`src/rtl/pixel_serializer.sv`:
```
// Videotex pixel serializer: shifts out one character row byte per 8 pixel ticks,
// applying inverse/blink/conceal attributes, with a one-entry shadow buffer.
module pixel_serializer #(
  parameter int COLOR_BITS   = 3,
  parameter int BLINK_FRAMES = 32
) (
  input  logic                  clk,
  input  logic                  reset_n,
  input  logic                  pixel_enable,
  input  logic                  display_enable,
  input  logic                  frame_start,
  input  logic                  load,
  input  logic [7:0]            pixels,
  input  logic [COLOR_BITS-1:0] fg,
  input  logic [COLOR_BITS-1:0] bg,
  input  logic                  inverse,
  input  logic                  blink,
  input  logic                  conceal,
  input  logic                  reveal,
  output logic                  next_req,
  output logic [COLOR_BITS-1:0] out_color,
  output logic                  underrun
);

  localparam int BW = (BLINK_FRAMES > 1) ? $clog2(BLINK_FRAMES) : 1;

  typedef struct packed {
    logic [COLOR_BITS-1:0] fg;
    logic [COLOR_BITS-1:0] bg;
    logic                  inv;
    logic                  blk;
    logic                  conc;
  } attr_t;

  logic [7:0]            shadow_pix_q, shadow_pix_d;
  attr_t                 shadow_attr_q, shadow_attr_d;
  logic                  shadow_full_q, shadow_full_d;
  attr_t                 cur_attr_q, cur_attr_d;
  logic [7:0]            shift_q, shift_d;
  logic [2:0]            bit_cnt_q, bit_cnt_d;
  logic [COLOR_BITS-1:0] out_color_q, out_color_d;
  logic                  next_req_q, next_req_d;
  logic                  underrun_q, underrun_d;
  logic [BW-1:0]         blink_cnt_q, blink_cnt_d;
  logic                  blink_phase_q, blink_phase_d;

  logic                  xfer_s;
  logic                  cur_pix_s;
  attr_t                 attr_sel_s;
  logic                  on_s;

  // Next-state logic: pixel stepping, shadow handover, colour and blink timebase
  always_comb begin
    shift_d       = shift_q;
    bit_cnt_d     = bit_cnt_q;
    out_color_d   = out_color_q;
    cur_attr_d    = cur_attr_q;
    underrun_d    = underrun_q;
    next_req_d    = 1'b0;
    blink_cnt_d   = blink_cnt_q;
    blink_phase_d = blink_phase_q;
    cur_pix_s     = 1'b0;
    attr_sel_s    = cur_attr_q;
    xfer_s        = pixel_enable & display_enable & (bit_cnt_q == 3'd0);

    if (!display_enable) begin
      out_color_d = '0;
      bit_cnt_d   = 3'd0;
    end else if (pixel_enable) begin
      if (bit_cnt_q == 3'd0) begin
        next_req_d = 1'b1;
        if (shadow_full_q) begin
          cur_pix_s  = shadow_pix_q[7];
          attr_sel_s = shadow_attr_q;
          shift_d    = {shadow_pix_q[6:0], 1'b0};
        end else begin
          // Empty shadow: blank pixels but keep the previous cell's colours
          cur_pix_s  = 1'b0;
          attr_sel_s = cur_attr_q;
          shift_d    = 8'h00;
          underrun_d = 1'b1;
        end
        cur_attr_d = attr_sel_s;
      end else begin
        cur_pix_s  = shift_q[7];
        attr_sel_s = cur_attr_q;
        shift_d    = {shift_q[6:0], 1'b0};
      end
      bit_cnt_d   = bit_cnt_q + 3'd1;
      out_color_d = on_s ? attr_sel_s.fg : attr_sel_s.bg;
    end else begin
      bit_cnt_d = bit_cnt_q;
    end

    if (frame_start) begin
      if (blink_cnt_q == BW'(BLINK_FRAMES - 1)) begin
        blink_cnt_d   = '0;
        blink_phase_d = ~blink_phase_q;
      end else begin
        blink_cnt_d   = blink_cnt_q + {{(BW-1){1'b0}}, 1'b1};
      end
    end else begin
      blink_cnt_d = blink_cnt_q;
    end
  end

  assign on_s = (cur_pix_s ^ attr_sel_s.inv)
              & ~((attr_sel_s.blk & blink_phase_q) | (attr_sel_s.conc & ~reveal));

  // A transfer and a load in the same clock: old shadow is consumed, new one stays full
  assign shadow_full_d = load | (shadow_full_q & ~xfer_s);
  assign shadow_pix_d  = load ? pixels : shadow_pix_q;
  assign shadow_attr_d = load ? {fg, bg, inverse, blink, conceal} : shadow_attr_q;

  // State registers
  always_ff @(posedge clk or negedge reset_n) begin
    if (!reset_n) begin
      shadow_pix_q  <= 8'h00;
      shadow_attr_q <= '0;
      shadow_full_q <= 1'b0;
      cur_attr_q    <= '0;
      shift_q       <= 8'h00;
      bit_cnt_q     <= 3'd0;
      out_color_q   <= '0;
      next_req_q    <= 1'b0;
      underrun_q    <= 1'b0;
      blink_cnt_q   <= '0;
      blink_phase_q <= 1'b0;
    end else begin
      shadow_pix_q  <= shadow_pix_d;
      shadow_attr_q <= shadow_attr_d;
      shadow_full_q <= shadow_full_d;
      cur_attr_q    <= cur_attr_d;
      shift_q       <= shift_d;
      bit_cnt_q     <= bit_cnt_d;
      out_color_q   <= out_color_d;
      next_req_q    <= next_req_d;
      underrun_q    <= underrun_d;
      blink_cnt_q   <= blink_cnt_d;
      blink_phase_q <= blink_phase_d;
    end
  end

  assign next_req  = next_req_q;
  assign out_color = out_color_q;
  assign underrun  = underrun_q;

endmodule
```
`config.mk`:
```
export PLATFORM = asap7
export DESIGN_NAME = pixel_serializer
export DESIGN_NICKNAME = d
export VERILOG_FILES = /design/src/rtl/pixel_serializer.sv
export SDC_FILE = /design/constraint.sdc
export NUM_CORES = 1
export LEC_CHECK = 0
export ABC_AREA = 1
export BUFFER_PORTS_ARGS = -buffer_cell BUFx2_ASAP7_75t_R
export CELL_PAD_IN_SITES_DETAIL_PLACEMENT = 1
export CELL_PAD_IN_SITES_GLOBAL_PLACEMENT = 1
export CORE_ASPECT_RATIO = 0.75
export CORE_MARGIN = 1
export CORE_UTILIZATION = 50
export CORNER = BC
export DETAILED_ROUTE_END_ITERATION = 8
export PLACE_DENSITY = 0.91
export SLEW_MARGIN = 10
export SYNTH_ARGS = -nofsm -noshare
export SYNTH_HDL_FRONTEND = slang
export SYNTH_SLANG_ARGS = --single-unit
```
`constraint.sdc`:
```
# times in ps, capacitances in fF
create_clock -name clk -period 385 [get_ports clk]
set_input_delay 77 -clock clk [delete_from_list [all_inputs] [get_ports clk]]
set_output_delay 77 -clock clk [all_outputs]
set_load 5 [all_outputs]
```
`asap7_excerpts/config.mk`:
```
# From asap7/config.mk (excerpt)
# A value set with ?= is a default, which the design's own settings replace.
export DONT_USE_CELLS          = *x1p*_ASAP7* *xp*_ASAP7*
export DONT_USE_CELLS          += SDF* ICG*
export IO_PLACER_H             ?= M4
export IO_PLACER_V             ?= M5
export PLACE_DENSITY ?= 0.60
export MIN_ROUTING_LAYER       ?= M2
export MIN_CLK_ROUTING_LAYER   ?= M4
export MAX_ROUTING_LAYER       ?= M7
```
`asap7_excerpts/tech.lef`:
```
# From asap7/lef/asap7_tech_1x_201209.lef (excerpt)
LAYER M2
  TYPE ROUTING ;
  DIRECTION HORIZONTAL ;
  WIDTH 0.018 ;
  PITCH 0.045 0.036 ;
END M2
LAYER M3
  TYPE ROUTING ;
  DIRECTION VERTICAL ;
  PITCH 0.036 ;
  WIDTH 0.018 ;
END M3
LAYER M4
  TYPE ROUTING ;
  DIRECTION HORIZONTAL ;
  PITCH 0.048 ;
  WIDTH 0.024 ;
END M4
LAYER M5
  TYPE ROUTING ;
  DIRECTION VERTICAL ;
  PITCH 0.048 ;
  WIDTH 0.024 ;
END M5
LAYER M6
  TYPE ROUTING ;
  DIRECTION HORIZONTAL ;
  PITCH 0.064 ;
  WIDTH 0.032 ;
END M6
LAYER M7
  TYPE ROUTING ;
  DIRECTION VERTICAL ;
  PITCH 0.064 ;
  WIDTH 0.032 ;
  TYPE ROUTING ;
  DIRECTION VERTICAL ;
END M7
# From asap7/lef/asap7sc7p5t_28_R_1x_220121a.lef (excerpt)
SITE asap7sc7p5t
  CLASS CORE ;
  SIZE 0.054 BY 0.270 ;
END asap7sc7p5t
```
`asap7_excerpts/setRC.tcl`:
```
# From asap7/setRC.tcl (excerpt)
# kohm/um and fF/um, for estimates until the routed wires are extracted.
set_layer_rc -layer M2 -resistance 4.62311E-02 -capacitance 1.84542E-01
set_layer_rc -layer M3 -resistance 3.63251E-02 -capacitance 1.53955E-01
set_layer_rc -layer M4 -resistance 2.03083E-02 -capacitance 1.89434E-01
set_layer_rc -layer M5 -resistance 1.93005E-02 -capacitance 1.71593E-01
set_layer_rc -layer M6 -resistance 1.18619E-02 -capacitance 1.76146E-01
set_layer_rc -layer M7 -resistance 1.25311E-02 -capacitance 1.47030E-01
set_wire_rc -signal -resistance 3.23151E-02 -capacitance 1.73323E-01
set_wire_rc -clock -resistance 5.13971E-02 -capacitance 1.44549E-01
```
`asap7_excerpts/cells.lib`:
```
/* Excerpt of the cell library that the flow read, with its values unchanged. Cells: for some kinds
   of gate, the type with the most instances after synthesis of run 1. Some cells of the worst setup
   path after layout of run 1 are included. Some of that path's arcs have their delay table, in
   full. All files have the units and conditions of the first. Other cells, attributes and tables
   are omitted. */
/* asap7/lib/NLDM/asap7sc7p5t_AO_RVT_FF_nldm_211120.lib.gz */
library (asap7sc7p5t_AO_RVT_FF_nldm_211120) {
  delay_model : table_lookup;
  capacitive_load_unit (1,ff);
  leakage_power_unit : "1pW";
  time_unit : "1ps";
  voltage_unit : "1V";
  nom_temperature : 0;
  nom_voltage : 0.77;
  operating_conditions (PVT_0P77V_0C) {
    process : 1;
    temperature : 0;
    voltage : 0.77;
  }
  cell (AO21x1_ASAP7_75t_R) {
    area : 0.08748;
    leakage_power () {
      value : 82.0151;
    }
    pin (Y) {
      direction : output;
      function : "(A1 * A2) + (B)";
    }
    pin (A1) {
      direction : input;
      capacitance : 0.620008;
      rise_capacitance : 0.620008;
      fall_capacitance : 0.611597;
    }
    pin (A2) {
      direction : input;
      capacitance : 0.634173;
      rise_capacitance : 0.634173;
      fall_capacitance : 0.634001;
    }
    pin (B) {
      direction : input;
      capacitance : 0.634463;
      rise_capacitance : 0.626818;
      fall_capacitance : 0.634463;
    }
  }
}
/* asap7/lib/NLDM/asap7sc7p5t_INVBUF_RVT_FF_nldm_220122.lib.gz */
library (asap7sc7p5t_INVBUF_RVT_FF_nldm_211120) {
  cell (INVx1_ASAP7_75t_R) {
    area : 0.04374;
    leakage_power () {
      value : 32.6162;
    }
    pin (Y) {
      direction : output;
      function : "!A";
    }
    pin (A) {
      direction : input;
      capacitance : 0.683716;
      rise_capacitance : 0.683678;
      fall_capacitance : 0.683716;
    }
  }
}
/* asap7/lib/NLDM/asap7sc7p5t_OA_RVT_FF_nldm_211120.lib.gz */
library (asap7sc7p5t_OA_RVT_FF_nldm_211120) {
  cell (OAI21x1_ASAP7_75t_R) {
    area : 0.11664;
    leakage_power () {
      value : 91.5746;
    }
    pin (Y) {
      direction : output;
      function : "(!A1 * !A2) + (!B)";
    }
    pin (A1) {
      direction : input;
      capacitance : 1.23921;
      rise_capacitance : 1.23921;
      fall_capacitance : 1.22492;
    }
    pin (A2) {
      direction : input;
      capacitance : 1.07892;
      rise_capacitance : 1.07761;
      fall_capacitance : 1.07892;
    }
    pin (B) {
      direction : input;
      capacitance : 1.37889;
      rise_capacitance : 1.37827;
      fall_capacitance : 1.37889;
    }
  }
}
/* asap7/lib/NLDM/asap7sc7p5t_SIMPLE_RVT_FF_nldm_211120.lib.gz */
library (asap7sc7p5t_SIMPLE_RVT_FF_nldm_250407) {
  lu_table_template (delay_template_7x7) {
    variable_1 : input_net_transition;
    variable_2 : total_output_net_capacitance;
  }
  cell (NAND2x2_ASAP7_75t_R) {
    area : 0.1458;
    pin (Y) {
      direction : output;
      function : "(!A) + (!B)";
      timing () {
        related_pin : "B";
        timing_sense : negative_unate;
        timing_type : combinational;
        cell_rise (delay_template_7x7) {
          index_1 ("5, 10, 20, 40, 80, 160, 320");
          index_2 ("1.44, 2.88, 5.76, 11.52, 23.04, 46.08, 92.16");
          values ( \
            "6.34255, 8.44249, 12.4331, 20.1678, 35.4578, 65.9191, 126.773", \
            "7.92297, 10.0419, 14.0515, 21.8378, 37.182, 67.673, 128.519", \
            "10.1703, 12.9648, 17.418, 25.23, 40.6147, 71.1516, 132.055", \
            "13.4707, 17.103, 22.9483, 32.1045, 47.5638, 78.1597, 139.102", \
            "18.4065, 23.1983, 30.8732, 42.9056, 61.3501, 92.3147, 153.208", \
            "26.0384, 32.2279, 42.4121, 58.3301, 82.613, 119.963, 181.664", \
            "38.362, 46.5426, 59.8287, 80.7345, 113.105, 162.384, 237.035" \
          );
        }
      }
    }
    pin (A) {
      direction : input;
      capacitance : 2.09909;
      rise_capacitance : 2.09909;
      fall_capacitance : 2.03619;
    }
    pin (B) {
      direction : input;
      capacitance : 2.22176;
      rise_capacitance : 2.21795;
      fall_capacitance : 2.22176;
    }
  }
  cell (NOR2x1_ASAP7_75t_R) {
    area : 0.08748;
    cell_leakage_power : 45.8729;
    leakage_power () {
      value : 45.8729;
    }
    pin (Y) {
      direction : output;
      function : "(!A * !B)";
    }
    pin (A) {
      direction : input;
      capacitance : 1.08944;
      rise_capacitance : 1.05275;
      fall_capacitance : 1.08944;
    }
    pin (B) {
      direction : input;
      capacitance : 1.10419;
      rise_capacitance : 1.10419;
      fall_capacitance : 1.10223;
    }
  }
  cell (NOR3x1_ASAP7_75t_R) {
    area : 0.16038;
    pin (Y) {
      direction : output;
      function : "(!A * !B * !C)";
      timing () {
        related_pin : "A";
        timing_sense : negative_unate;
        timing_type : combinational;
        cell_fall (delay_template_7x7) {
          index_1 ("5, 10, 20, 40, 80, 160, 320");
          index_2 ("0.72, 1.44, 2.88, 5.76, 11.52, 23.04, 46.08");
          values ( \
            "6.64539, 8.54189, 12.102, 18.9359, 32.3683, 59.0519, 112.396", \
            "8.08031, 9.97993, 13.5747, 20.4699, 33.9674, 60.7125, 114.046", \
            "9.96783, 12.4951, 16.6124, 23.555, 37.1067, 63.9115, 117.284", \
            "12.5634, 15.8204, 21.1635, 29.624, 43.4832, 70.3211, 123.754", \
            "16.1523, 20.3551, 27.2455, 38.3558, 55.5617, 83.2563, 136.694", \
            "21.3003, 26.7882, 35.8164, 50.3136, 72.8311, 107.379, 162.692", \
            "28.6652, 35.8635, 47.7499, 66.5105, 96.0419, 141.553, 210.982" \
          );
        }
      }
    }
    pin (A) {
      direction : input;
      capacitance : 1.43523;
      rise_capacitance : 1.43523;
      fall_capacitance : 1.43052;
    }
    pin (B) {
      direction : input;
      capacitance : 1.39649;
      rise_capacitance : 1.34722;
      fall_capacitance : 1.39649;
    }
    pin (C) {
      direction : input;
      capacitance : 1.3572;
      rise_capacitance : 1.30257;
      fall_capacitance : 1.3572;
    }
  }
}
/* asap7/lib/NLDM/asap7sc7p5t_SEQ_RVT_FF_nldm_220123.lib */
library (asap7sc7p5t_SEQ_RVT_FF_nldm_220123) {
  cell (DFFASRHQNx1_ASAP7_75t_R) {
    area : 0.37908;
    leakage_power () {
      value : 190.671;
    }
    pin (QN) {
      direction : output;
      function : "IQN";
    }
    pin (CLK) {
      direction : input;
      capacitance : 0.503152;
      rise_capacitance : 0.503152;
      fall_capacitance : 0.502958;
    }
    pin (D) {
      direction : input;
      capacitance : 0.623429;
      rise_capacitance : 0.623429;
      fall_capacitance : 0.620511;
    }
    pin (RESETN) {
      direction : input;
      capacitance : 0.802909;
      rise_capacitance : 0.802909;
      fall_capacitance : 0.800303;
    }
    pin (SETN) {
      direction : input;
      capacitance : 1.16446;
      rise_capacitance : 1.16211;
      fall_capacitance : 1.16446;
    }
    ff (IQN,IQNN) {
      clear : "!SETN";
      clocked_on : "CLK";
      next_state : "!D";
      preset : "!RESETN";
    }
  }
}
```
# Word-level counts from Yosys, hierarchy flattened
# Index checks and enable logic that the tools add are counted.
[op_classes] add_sub_neg=2 n_eq_ne=2 n_mux=19 bitwise_logic=14 n_reduce_logical=4
[ops] op="$mux W3" count=7
[ops] op="$mux W9" count=2
[ops] op="$mux W8" count=2
[ops] op="$mux W1" count=7
[ops] op="$and A1 B1 Y1" count=6
[ops] op="$add A5 B1 Y5 const B" count=1
[ops] op="$eq A5 B5 Y1 const B" count=1
[ops] op="$mux W5" count=1
[ops] op="$not A1 Y1" count=5
[ops] op="$reduce_and A2 Y1" count=2
[ops] op="$reduce_and A4 Y1" count=1
[ops] op="$add A3 B1 Y3 const B" count=1
[ops] op="$logic_not A3 Y1" count=1
[ops] op="$ne A2 B2 Y1 const B" count=1
[ops] op="$or A1 B1 Y1" count=2
[ops] op="$xor A1 B1 Y1" count=1
[word_totals] reg_bits=49 input_bits=24 out_inout_bits=5 elab_cells=60

# Logic depth before layout (Yosys ltp)
# Gate-level depths: netlist of run 1.
[depth] depth_word=11 mapped_depth=10 depth_no_buf=9

# Least setup slack after synthesis of run 1
# Ideal clock, no wire load.
[synth_path] path_type="input to register" start="input display_enable" end="register out_color_q[0] (netlist: out_color[0])" setup_time_ps=15.1 arrival_ps=201.5 setup_slack_ps=168.4 cell_stages=9 path_buffers=1 cell_sequence="AND2x2 -> BUFx6f -> INVx2 -> OAI21x1 -> NAND2x2 -> XOR2x2 -> NAND2x2 -> OAI21x1 -> OAI21x1"
[synth_rtl] item="start: declaration" line_no="10" rtl="input logic display_enable,"
[synth_rtl] item="end signal: assignment" line_no="136" rtl="out_color_q <= out_color_d;"
[synth_rtl] item="end: declaration" line_no="41" rtl="logic [COLOR_BITS-1:0] out_color_q, out_color_d;"

# Worst setup path after layout of run 1
[layout_path] start="register bit_cnt_q[1]" end="register out_color_q[0] (netlist: out_color[0])"
[layout_via] elab_chain_len=11 word_cells_on_any_way=16 cone_classes="mux: 9; bitwise: 6; reduce/logical: 1"
[layout_lines] item="start: declaration" line_no="40" rtl="logic [2:0] bit_cnt_q, bit_cnt_d;"
[layout_lines] item="start signal: assignment" line_no="135" rtl="bit_cnt_q <= bit_cnt_d;"
[layout_lines] item="$logic_not A3 Y1 *" line_no="70" rtl="if (bit_cnt_q == 3'd0) begin"
[layout_lines] item="$mux W9"
[layout_lines] item="$mux W3" line_no="69" rtl="end else if (pixel_enable) begin"
[layout_lines] item="$mux W3" line_no="66" rtl="if (!display_enable) begin"
[layout_lines] item="$and A1 B1 Y1" line_no="108" rtl="& ~((attr_sel_s.blk & blink_phase_q) | (attr_sel_s.conc & ~reveal));"
[layout_lines] item="$or A1 B1 Y1" line_no="108"
[layout_lines] item="$not A1 Y1" line_no="108"
[layout_lines] item="$and A1 B1 Y1" line_no="108"
[layout_lines] item="$mux W3 *" line_no="90" rtl="out_color_d = on_s ? attr_sel_s.fg : attr_sel_s.bg;"
[layout_lines] item="$mux W3 *" line_no="69"
[layout_lines] item="$mux W3 *" line_no="66"
# Mark *: on every way between the ends. The rest lies on a longest branch, timed or not. The select of a mux whose other input is x is not followed.
# A chain may end at the register's enable or synchronous reset.

# Cells and area after synthesis of run 1, for the excerpt's cell types
[synth_cell_usage] lib_cell="DFFASRHQNx1" count=48 total_area_um2=18.196
[synth_cell_usage] lib_cell="NOR2x1" count=36 total_area_um2=3.149
[synth_cell_usage] lib_cell="AO21x1" count=33 total_area_um2=2.887
[synth_cell_usage] lib_cell="INVx1" count=29 total_area_um2=1.268
[synth_cell_usage] lib_cell="OAI21x1" count=12 total_area_um2=1.400
[synth_cell_usage] lib_cell="NAND2x2" count=5 total_area_um2=0.729
[synth_cell_usage] lib_cell="NOR3x1" count=1 total_area_um2=0.160
[synth_cell_usage] lib_cell="other types (17)" count=53 total_area_um2=6.153
[synth_cell_usage] lib_cell="total" count=217 total_area_um2=33.942

# Cell delays on the worst setup path of the routed design of run 1
# Loads are pin plus wire capacitance. Wire resistance can move a delay away from a plain table lookup.
[layout_launch] path_type="register to register" launch_clock_arrival_ps=40.2
[layout_path_arcs] lib_cell="DFFASRHQNx1" pins="CLK -> QN" edge_in_out="rise -> fall" wire_delay_in_ps=0.0 input_slew_ps=29.5 load_cap_fF=4.16 cell_delay_ps=57.2 t_out_ps=97.5
[layout_path_arcs] lib_cell="NAND2x2" pins="B -> Y" edge_in_out="fall -> rise" wire_delay_in_ps=0.2 input_slew_ps=34.4 load_cap_fF=4.66 cell_delay_ps=19.2 t_out_ps=116.9
[layout_path_arcs] lib_cell="NOR3x1" pins="A -> Y" edge_in_out="rise -> fall" wire_delay_in_ps=0.3 input_slew_ps=25.2 load_cap_fF=7.69 cell_delay_ps=29.3 t_out_ps=146.4
[layout_path_arcs] lib_cell="NAND2x2" pins="B -> Y" edge_in_out="fall -> rise" wire_delay_in_ps=0.8 input_slew_ps=47.9 load_cap_fF=15.51 cell_delay_ps=38.6 t_out_ps=185.7
[layout_path_arcs] lib_cell="OAI21x1" pins="A2 -> Y" edge_in_out="rise -> fall" wire_delay_in_ps=1.2 input_slew_ps=63.6 load_cap_fF=1.20 cell_delay_ps=13.1 t_out_ps=200.0
[layout_path_arcs] lib_cell="XOR2x2" pins="B -> Y" edge_in_out="fall -> fall" wire_delay_in_ps=0.1 input_slew_ps=17.2 load_cap_fF=5.83 cell_delay_ps=28.3 t_out_ps=228.4
[layout_path_arcs] lib_cell="NAND2x2" pins="B -> Y" edge_in_out="fall -> rise" wire_delay_in_ps=0.6 input_slew_ps=20.0 load_cap_fF=3.44 cell_delay_ps=13.8 t_out_ps=242.8
[layout_path_arcs] lib_cell="OAI21x1" pins="A2 -> Y" edge_in_out="rise -> fall" wire_delay_in_ps=0.2 input_slew_ps=18.1 load_cap_fF=1.33 cell_delay_ps=9.6 t_out_ps=252.5
[layout_path_arcs] lib_cell="OAI21x1" pins="A2 -> Y" edge_in_out="fall -> rise" wire_delay_in_ps=0.2 input_slew_ps=21.6 load_cap_fF=0.70 cell_delay_ps=10.8 t_out_ps=263.5
[layout_capture] arrival_ps=263.5 t_required_ps=411.5 setup_slack_ps=148.0

==> metrics.md, run 1 <==
| Metric | Value |
|---|---|
| Relative slew slack | `44.1%` |
| Endpoint, Worst Hold | `shift_q[1]` |
| Die width | `11.5 um` |
| Grt total ovfl | `0` |
| Post-CTS resize count | `0` |
| Place WS | `112 ps` |
| Die area | `105 sq um` |
| Global-route wire length before repair | `940 um` |
| Cell Count Post-Placement | `336` |
| #FFs+latches synth | `48` |
| Worst r2r path cells | `8` |
| Total CTS buffers | `5` |
| Antenna cells | `0` |
| Max VDD drop | `0.00276 V` |
| Crit share post-route | `61.6%` |
| Critical hold path startpoint | `shift_q[1]` |
| Layout Nets | `315` |
| R2r endpoint | `out_color[0]` |
| HP Class | `register to register` |
| R2r startpoint | `bit_cnt_q[1]` |
| CP startpoint kind | `register` |
| Clk Latency, worst-skew pair | `41 ps` |
| Initial DRC Count | `73` |
| Crit-path slowest cell | `DFFASRHQNx1` |
| Multi-input logic area | `13.5 sq um` |
| Largest stage delay, worst path | `57 ps` |
| Drc violations | `0` |
| Initial core utilization | `51.2%` |
| Worst Slack Setup Final | `148 ps` |
| Setup Fix Bufs, Post-CTS | `0` |
| H-tree lvl count | `2` |
| CP Cell Sequence | `NAND2x2 > NOR3x1 > NAND2x2 > OAI21x1 > XOR2x2 > NAND2x2 > OAI21x1 > OAI21x1` |
| Setup Viol. Count Final | `0` |
| WL/cell | `1.61 um` |
| DP HPWL | `432 um` |
| Setup tns final | `0 ps` |
| Setup Skew | `4.36 ps` |
| TritonCTS clock tree | `done` |
| Critical Path AT | `264 ps` |
| Largest net degree at the start of global routing | `49` |
| Die span in y | `9.14 um` |
| YS warnings | `1` |
| Max clock buf depth | `2` |
| Clock-pin transition on the worst setup and hold timing paths | `30 ps` |
| DR pass1 iterations | `4` |
| Worst-path maximum fanout | `14` |
| IO Port Bufs | `28` |
| Via density | `6.02` |
| Synthesized area per cell | `0.156 sq um` |
| Synth unique cells | `24` |
| WP buf/inv | `0` |
| Highest-count cells in the layout ignoring fill and taps | `DFFASRHQNx1, TIEHIx1, NOR2x1` |
| Layout fillers | `478` |
| Total Wirelength | `550 um` |
| Pwr Total | `0.447 mW` |
| Hold path depth | `1` |
| Share of layout cells above drive strength 1 | `19.3%` |
| Post-Route Utilization | `59.1%` |
| Delay-heaviest family, CP | `simple AND/OR/NAND/NOR gates` |
| Worst path required time | `411 ps` |
| Cts hold-fix bufs | `0` |
| Core area | `66.3 sq um` |
| Slew @ Worst Pin | `179 ps` |
| Reg2Reg Setup Slack | `148 ps` |
| DR vias | `2058` |
| Max Cap Violations | `0` |
| Num ports | `29` |
| Total GRT Usage | `6.77%` |
| Rows | `26` |
| RSZ-0062 raised after global routing | `false` |
| Vias in the first global route | `1963` |
| Routed Antenna Nets | `0` |
| Synthesis-to-finish area growth | `15.5%` |
| Lkg Pwr | `16.0 nW` |
| Fmax | `4220 MHz` |
| Pwr dens | `11400 nW/um^2` |
| Final Hold Fails | `0` |
| Final min period | `237 ps` |
| Mapped Area | `33.9 sq um` |
| Gate Count Post-Synth | `217` |
| Worst Setup End Kind | `register` |
| Final slew viol count | `0` |
| Root buffer cell | `BUFx2` |
| Final Non-Filler Cells | `342` |
| CTS sink cnt | `48` |
| Status | `complete, no violations` |
| Post-synthesis sequential area ratio | `53.6%` |
| Crit Path Category | `register to register` |
| FF+latch area | `18.2 sq um` |
| Routability cong. | `0.540` |
Yosys cell counts:
cell type    instances  area (sq um)
OAI21x1             12          1.40
AND2x2               3         0.262
NAND3x1              3         0.481
AND3x1               2         0.175
NAND2x2              5         0.729
BUFx6f               3         0.437
NAND2x1             10         0.875
AOI21x1              5         0.583
XNOR2x2              1         0.160
INVx6                1         0.117
AO221x1              6         0.875
BUFx2                5         0.365
AND4x2               1         0.117
NOR2x2               2         0.292
NOR3x1               1         0.160
NOR2x1              36          3.15
AO21x1              33          2.89
DFFASRHQNx1         48          18.2
TIEHIx1              1        0.0437
INVx1               29          1.27
OAI22x1              1         0.146
OA21x2               2         0.204
XOR2x2               6         0.962
INVx2                1        0.0583
worst register-to-register path, stage delays in order, from the launching register on:
cell and delay, ps:
DFFASRHQNx1 57, NAND2x2 19, NOR3x1 30, NAND2x2 39, OAI21x1 14, XOR2x2 28
NAND2x2 14, OAI21x1 10, OAI21x1 11
per-stage QoR:
stage	cell area (sq um)	hold slack, ps
3_3_place_gp	38.8	40.0
5_1_grt	39.2	40.8
6_report	39.2	39.8
3_5_place_dp	38.8	39.9
2_1_floorplan	36.0	37.7
4_1_cts	39.2	39.6
state kept, by name, indices dropped and copies added, names as in the netlist:
register and cells:
shadow_attr_q 9, shift_q 7, underrun 1, out_color 3, bit_cnt_q 3, blink_cnt_q 5, shadow_full_q 1, next_req 1
cur_attr_q 9, blink_phase_q 1, shadow_pix_q 8
worst max-delay path by stage:
stage                        start            to  slack, ps  cells after the start
global route          bit_cnt_q[1]  out_color[1]        140                      8
CTS                   bit_cnt_q[1]  out_color[0]        148                      8
floorplan           display_enable  out_color[0]        168                      9
finish                bit_cnt_q[1]  out_color[0]        148                      8
global placement    display_enable  out_color[0]        115                      8
detailed placement  display_enable  out_color[2]        112                      8
area by class of cell:
type / count / area share (%)
sequential: 48 / 46.4
multi-input combinational: 129 / 34.3
tie: 48 / 5.36
timing repair buffer: 28 / 5.21
tap: 52 / 3.87
inverter: 31 / 3.68
clock buffer: 5 / 0.930
clock inverter: 1 / 0.186
layer usage:
metal  routed length [um]  GRT usage (%)  vias up
M1                      -              -      788
M2                    244           17.1     1157
M3                    249           11.9       95
M4                     38           2.56       18
M5                     17           1.88        0
M6                      0              0        0
M7                      0              0        -
logic make-up (layout without fill, tap and decap cells):
kind of cell,Yosys count,after routing,synth area share [%]
and+or+nand+nor,63,63,18.4
buffers and inverters,39,65,6.62
DFF,48,48,53.6
xor gates and xnor gates,7,7,3.31
other,1,48,0.129
AOI/OAI and AO/OA,59,59,18.0
power breakdown:
part / switching, mW / internal [mW] / leakage, nW
Combinational: 0.0825 / 0.0659 / 10.3
Sequential: 0.0232 / 0.201 / 5.46
Clock: 0.0557 / 0.0192 / 0.266
(Power assumes the default switching activity.)
==> run 2: changes to the inputs <==
- ABC_AREA: 1 -> 0
- CORE_UTILIZATION: 50 -> 44
- PLACE_DENSITY: 0.91 -> 0.85
- clock period: 385 -> 200 ps (I/O delays scaled with it)
==> metrics.md, run 2 <==
| Metric | Value |
|---|---|
| Total Wirelength | `653 um (+19%)` |
| Core area | `73.2 sq um (+10%)` |
| Via density | `6.26 (+4.0%)` |
| Max clock buf depth | `2 (unchanged)` |
| Cell Count Post-Placement | `338 (+0.60%)` |
| R2r startpoint | `bit_cnt_q[1]` |
| TritonCTS clock tree | `done` |
| M4 routed wirelength | `56 um (+47%)` |
| Antenna cells | `0 (unchanged)` |
| Max Cap Violations | `0 (unchanged)` |
| Num ports | `29 (unchanged)` |
| #FFs+latches synth | `48 (unchanged)` |
| Layout Nets | `321 (+1.9%)` |
| Reg2Reg Setup Slack | `3 ps (-145 ps)` |
| Share of layout cells above drive strength 1 | `30.9% (+12 points)` |
| Die span in y | `9.58 um (+4.8%)` |
| Clock-pin transition on the worst setup and hold timing paths | `36 ps (+7 ps)` |
| Relative slew slack | `74.6% (+31 points)` |
| Hold path depth | `2 (+1)` |
| Worst r2r path cells | `6 (-2)` |
| Mapped Area | `33.7 sq um (-0.77%)` |
| Crit path top cell by count | `AO32x1` |
| Endpoint, Worst Hold | `shadow_attr_q[0]` |
| Setup Viol. Count Final | `0 (unchanged)` |
| Max VDD drop | `0.00542 V (+96%)` |
| Most instantiated library cell after synthesis | `DFFASRHQNx1` |
| CP Cell Sequence | `BUFx3 > NAND3x2 > OR5x1 > OA211x2 > AO32x1 > AO32x1` |
| Synthesized area per cell | `0.169 sq um (+8.2%)` |
| YS warnings | `1 (unchanged)` |
| CP startpoint kind | `register` |
| Root buffer cell | `BUFx2` |
| Lkg Pwr | `19.2 nW (+20%)` |
| Post-synth top flop | `DFFASRHQNx1` |
| H-tree lvl count | `2 (unchanged)` |
| Critical hold path startpoint | `conceal` |
| Worst path required time | `240 ps (-171 ps)` |
| Post-synthesis sequential area ratio | `54.0% (+0.42 points)` |
| Die width | `12.1 um (+5.1%)` |
| Slew @ Worst Pin | `81.2 ps (-97.6 ps)` |
| Highest-count cells in the layout ignoring fill and taps | `DFFASRHQNx1, TIEHIx1, BUFx2` |
| Die area | `116 sq um (+10%)` |
| DR vias | `2203 (+7.0%)` |
| Clk Latency, worst-skew pair | `44 ps (+3 ps)` |
| Most instantiated cells after synthesis | `DFFASRHQNx1, NOR2x1, AO21x1` |
| Pwr dens | `23100 nW/um^2 (+100%)` |
| Largest net degree at the start of global routing | `28 (-43%)` |
| Clock Power Share | `18.1% (+1.4 points)` |
| Initial core utilization | `46.0% (-5.2 points)` |
| Grt total ovfl | `0 (unchanged)` |
| Biggest regs | `cur_attr_q x9, shadow_attr_q x9, shadow_pix_q x8` |
| Crit Path Category | `register to register` |
| DR pass1 iterations | `3 (-1)` |
| Routed Antenna Nets | `0 (unchanged)` |
| Register share of total power | `49.8% (-0.3 points)` |
| Top post-synthesis cells by area | `DFFASRHQNx1, NOR2x1, OAI21x1` |
| Total GRT Usage | `7.24% (+0.47 points)` |
| Synthesis-to-finish area growth | `24.5%` |
| CTS sink cnt | `48 (unchanged)` |
| Area leader, netlist | `DFFASRHQNx1` |
| HP Class | `input pin to register` |
| Synth unique cells | `30 (+25%)` |
| Layout fillers | `498 (+4.2%)` |
| Share of the synthesized area in the top cell type | `54.0% (+0.42 points)` |
| Ys async rst share | `100% (unchanged)` |
| Total CTS buffers | `5 (unchanged)` |
| Drc violations | `0 (unchanged)` |
| Gate Count Post-Synth | `199 (-8.3%)` |
| R2r endpoint | `out_color[2]` |
| DP HPWL | `504 um (+17%)` |
| Logic pwr share | `32.2% (-1.0 points)` |
| WP buf/inv | `1 (+1)` |
| Final Hold Fails | `0 (unchanged)` |
| P_int | `0.619 mW (+120%)` |
| Fmax | `5070 MHz (+20%)` |
| Final min period | `197 ps (-39.8 ps)` |
| WL/cell | `1.86 um (+15%)` |
| DR WL M3 | `305 um (+22%)` |
| Delay-heaviest family, CP | `compound AO/OA/AOI/OAI gates` |
| Final Non-Filler Cells | `352 (+2.9%)` |
| Setup Skew | `5.07 ps (+0.704 ps)` |
| Rows | `27 (+3.8%)` |
| WL M2 | `273 um (+12%)` |
| Vias in the first global route | `2145 (+9.3%)` |
| Post-Route Utilization | `57.2% (-1.8 points)` |
| Initial DRC Count | `31 (-58%)` |
| Worst Setup End Kind | `register` |
| Critical Path AT | `237 ps (-26 ps)` |
| Crit-path slowest cell | `DFFASRHQNx1` |
| Final slew viol count | `0 (unchanged)` |
| Switching Share | `36.1% (about the same)` |
| Largest stage delay, worst path | `50 ps (-7 ps)` |
| Crit share post-route | `98.6% (+37 points)` |
| RSZ-0062 raised after global routing | `true` |
| Status | `complete, no violations` |
| Global-route wire length before repair | `1.06 mm (+13%)` |
| Switch Pwr | `0.349 mW (+120%)` |
| Crit path launch | `bit_cnt_q[1]` |
| IO Port Bufs | `28 (unchanged)` |
| Routability cong. | `0.545 (+1.1%)` |
| Worst-path maximum fanout | `4 (-10)` |
[run 2: cell types whose count changed after synthesis, sizes merged, moves of 6 or more]
cell	delta
INV	-20
NOR2	-18
AO21	-15
AND3	+9
NAND2	-8
AOI21	+7
OA22	+7
AO221	-6
AO32	+6
[run 2: cell type report]
class | count | area (sq um) | area share [%]
multi-input combinational | 129 | 14.2 | 33.8
tie | 48 | 2.10 | 5.01
tap | 54 | 1.57 | 3.76
sequential | 48 | 18.2 | 43.4
timing repair buffer | 54 | 4.77 | 11.4
clock inverter | 3 | 0.277 | 0.661
inverter | 11 | 0.481 | 1.15
clock buffer | 5 | 0.365 | 0.870
[run 2: cells by family after synthesis]
kind of cell              count (synthesis)  share of synthesized area, %
AOI/OAI and AO/OA                        65                          22.4
and+or+nand+nor                          58                          16.8
DFF                                      48                          54.0
buffers and inverters                    21                          3.81
xor gates and xnor gates                  6                          2.86
other                                     1                         0.130
[run 2: layer usage]
| layer | vias to the layer above | global-route usage, % | share of wire [%] |
|---|---|---|---|
| M6 | 0 | 0 | 0 |
| M4 | 16 | 2.49 | 8.6 |
| M3 | 89 | 13.6 | 47 |
| M5 | 0 | 2.12 | 2.8 |
| M1 | 846 | - | - |
| M7 | - | 0 | 0 |
| M2 | 1252 | 17.4 | 42 |
[run 2: worst max path at each step]
stage / cells past startpoint / endpoint / slack [ps]
after detailed placement: 6 / out_color[2] / -0.5
after floorplan: 5 / out_color[0] / 4
final: 6 / out_color[2] / 3
after CTS: 5 / out_color[2] / 2
after global routing: 7 / out_color[2] / -1
after global placement: 6 / out_color[0] / 3
[run 2: power by group through the flow]
stage | clock network (mW) | registers [mW] | logic (mW)
2_1_floorplan | 0 | 0.482 | 0.236
3_3_place_gp | 0 | 0.489 | 0.300
3_5_place_dp | 0 | 0.492 | 0.306
4_1_cts | 0.178 | 0.482 | 0.306
5_1_grt | 0.187 | 0.487 | 0.326
6_report | 0.175 | 0.482 | 0.311
[run 2: repair_timing]
item	4_1_cts	5_1_grt
endpoints found under the hold margin	0	1
setup buffers	0	5
hold buffers	0	1
resized for setup	0	2
setup endpoints to repair	0	3
[run 2: worst register-to-register path, stage by stage (launching register included)]
cell	delay (ps)
DFFASRHQNx1	50
BUFx3	20
NAND3x2	10
OR5x1	37
OA211x2	32
AO32x1	22
AO32x1	23
[run 2: per-stage QoR]
stage                     worst slack (ps)  hold WS [ps]  power (mW)  area [sq um]  TNS, ps
after floorplan                       4.30          23.1       0.717          35.7        0
after global placement                2.79          37.6       0.789          40.7        0
after detailed placement            -0.461          38.2       0.797          40.7   -0.461
after CTS                             2.24          1.59       0.966          41.3        0
after global routing                 -1.47         0.221        1.00          41.9    -2.97
final                                 2.75          3.52       0.968          41.9        0
==> run 3: changes to the inputs <==
- CORE_ASPECT_RATIO: 0.75 -> 2
==> metrics.md, run 3 (same netlist as run 2, synthesis figures left out) <==
| Metric | Value |
|---|---|
| Lkg Pwr | `18.8 nW (-1.8%)` |
| Final Hold Fails | `0 (unchanged)` |
| Vias in the first global route | `2299 (+7.2%)` |
| Final min period | `195 ps (-2.35 ps)` |
| Routability cong. | `0.498 (-8.7%)` |
| Core area | `74.8 sq um (+2.2%)` |
| Hold path depth | `2 (unchanged)` |
| Synthesis-to-finish area growth | `26.7%` |
| R2r startpoint | `bit_cnt_q[2]` |
| Max clock buf depth | `2 (unchanged)` |
| Total GRT Usage | `7.31% (+0.065 points)` |
| Via density | `5.81 (-7.2%)` |
| Setup Skew | `3.06 ps (-2.00 ps)` |
| Total CTS buffers | `5 (unchanged)` |
| Root buffer cell | `BUFx4` |
| Crit Path Category | `register to register` |
| Logic pwr share | `28.9% (-3.3 points)` |
| Critical hold path startpoint | `fg[0]` |
| Status | `complete, no violations` |
| Drc violations | `0 (unchanged)` |
| CTS sink cnt | `48 (unchanged)` |
| Crit path top cell by count | `AO32x1` |
| Max VDD drop | `0.00493 V (-8.9%)` |
| Max Cap Violations | `0 (unchanged)` |
| Routed Antenna Nets | `0 (unchanged)` |
| Worst r2r path cells | `5 (-1)` |
| Worst Setup End Kind | `register` |
| Clock-pin transition on the worst setup and hold timing paths | `21 ps (-15 ps)` |
| Worst hold margin | `5.43 ps (+1.91 ps)` |
| Largest net degree at the start of global routing | `34 (+21%)` |
| Layout Nets | `313 (-2.5%)` |
| P_int | `0.715 mW (+16%)` |
| Pwr Total | `1.05 mW (+8.4%)` |
| Initial core utilization | `45.0% (-0.97 points)` |
| HP Class | `input pin to register` |
| Die area | `118 sq um (+1.5%)` |
| Worst-path maximum fanout | `9 (+5)` |
| Worst Slack Setup Final | `5.10 ps (+2.35 ps)` |
| Antenna cells | `0 (unchanged)` |
| Relative slew slack | `78.7% (+4.1 points)` |
| Switch Pwr | `0.334 mW (-4.1%)` |
| IO Port Bufs | `28 (unchanged)` |
| CP Cell Sequence | `AND5x2 > AND3x2 > AO211x2 > AO32x1 > AO32x1` |
| Post-Route Utilization | `57.0% (-0.21 points)` |
| DP HPWL | `526 um (+4.4%)` |
| DR vias | `2207 (+0.18%)` |
| Reg2Reg Setup Slack | `5 ps (+2 ps)` |
| Num ports | `29 (unchanged)` |
| Share of layout cells above drive strength 1 | `29.3% (-1.6 points)` |
| H-tree lvl count | `2 (unchanged)` |
| Global-route wire length before repair | `1.08 mm (+2.0%)` |
| DR pass1 iterations | `3 (unchanged)` |
| Grt total ovfl | `0 (unchanged)` |
| Clock Power Share | `25.3% (+7.2 points)` |
| Slew @ Worst Pin | `68.0 ps (-13.2 ps)` |
| Die width | `8.19 um (-32%)` |
| Initial DRC Count | `32 (+3.2%)` |
| Crit share post-route | `97.5% (-1.2 points)` |
| TritonCTS clock tree | `done` |
| Highest-count cells in the layout ignoring fill and taps | `DFFASRHQNx1, TIEHIx1, BUFx2` |
| Place WS | `-3.55 ps (-3.09 ps)` |
| Pwr dens | `24600 nW/um^2 (+6.5%)` |
| Crit-path slowest cell | `DFFASRHQNx1` |
| Biggest regs | `cur_attr_q x9, shadow_attr_q x9, shadow_pix_q x8` |
| WL/cell | `1.72 um (-7.4%)` |
| CP startpoint kind | `register` |
| Final slew viol count | `0 (unchanged)` |
| Largest stage delay, worst path | `48 ps (-3 ps)` |
| Register share of total power | `45.8% (-4.0 points)` |
| Die span in y | `14.4 um (+50%)` |
| Total Wirelength | `653 um (unchanged)` |
| Endpoint, Worst Hold | `shadow_attr_q[6]` |
| Critical Path AT | `226 ps (-11 ps)` |
| Fmax | `5130 MHz (+1.2%)` |
| RSZ-0062 raised after global routing | `false` |
| Clk Latency, worst-skew pair | `44 ps (about the same)` |
| Worst path required time | `231 ps (-9 ps)` |
| Switching Share | `31.9% (-4.2 points)` |
| Rows | `45 (+67%)` |
| R2r endpoint | `out_color[1]` |
| Setup Viol. Count Final | `0 (unchanged)` |
## run 3: cell types whose count changed in the layout (fill, tap and decap cells not counted), moves of 2 or more
cell	change
BUFx2	-5
BUFx12	+2
BUFx3	-5
BUFx6f	-3
BUFx4	+5
INVx5	-2
## run 3: per-stage QoR
| stage | TNS (ps) | cell area, sq um | instances |
|---|---|---|---|
| 2_1_floorplan | 0 | 35.7 | 246 |
| 3_3_place_gp | 0 | 41.4 | 371 |
| 3_5_place_dp | -7.92 | 41.4 | 371 |
| 4_1_cts | 0 | 42.6 | 380 |
| 5_1_grt | 0 | 42.7 | 380 |
| 6_report | 0 | 42.7 | 380 |
## run 3: layout make-up
class,instances,area [sq um]
fill,534,32.1
tap,90,2.62
inverter,11,0.481
tie,48,2.10
sequential,48,18.2
multi-input combinational,129,14.2
clock buffer,8,1.15
timing repair buffer,46,3.89
## run 3: power by group through the flow
stage / clock network (mW) / logic (mW) / registers (mW)
floorplan: 0 / 0.236 / 0.482
global placement: 0 / 0.297 / 0.487
detailed placement: 0 / 0.302 / 0.490
CTS: 0.267 / 0.303 / 0.481
global route: 0.277 / 0.317 / 0.485
finish: 0.266 / 0.303 / 0.480
## run 3: layer usage
layer  GRT usage (%)  routed length [um]  up-vias  share of wire (%)
M1                 -                   -      830                  -
M2              12.4                 193     1258                 30
M3              17.6                 396       95                 61
M4              2.12                  37       24                5.7
M5              3.09                  26        0                4.0
M6                 0                   0        0                  0
M7                 0                   0        -                  0
## run 3: timing repair
action | CTS | global route
endpoints found under the setup margin | 0 | 3
hold buffers | 1 | 0
endpoints found under the hold margin | 2 | 0
setup buffers | 0 | 0
gates resized for setup | 0 | 1
## run 3: critical path, delay by kind of cell, from the launching register on
family           cells  cell delay (ps)
AND/OR/NAND/NOR      2               73
flip-flops           1               48
AO/OA/AOI/OAI        3               58
## run 3: worst max path at each step
stage	start	to	cells after the start
after floorplan	bit_cnt_q[1]	out_color[0]	5
after global placement	pixel_enable	out_color[2]	6
after detailed placement	pixel_enable	out_color[2]	6
after CTS	shadow_full_q	out_color[2]	5
after global routing	bit_cnt_q[2]	out_color[1]	5
final	bit_cnt_q[2]	out_color[1]	5
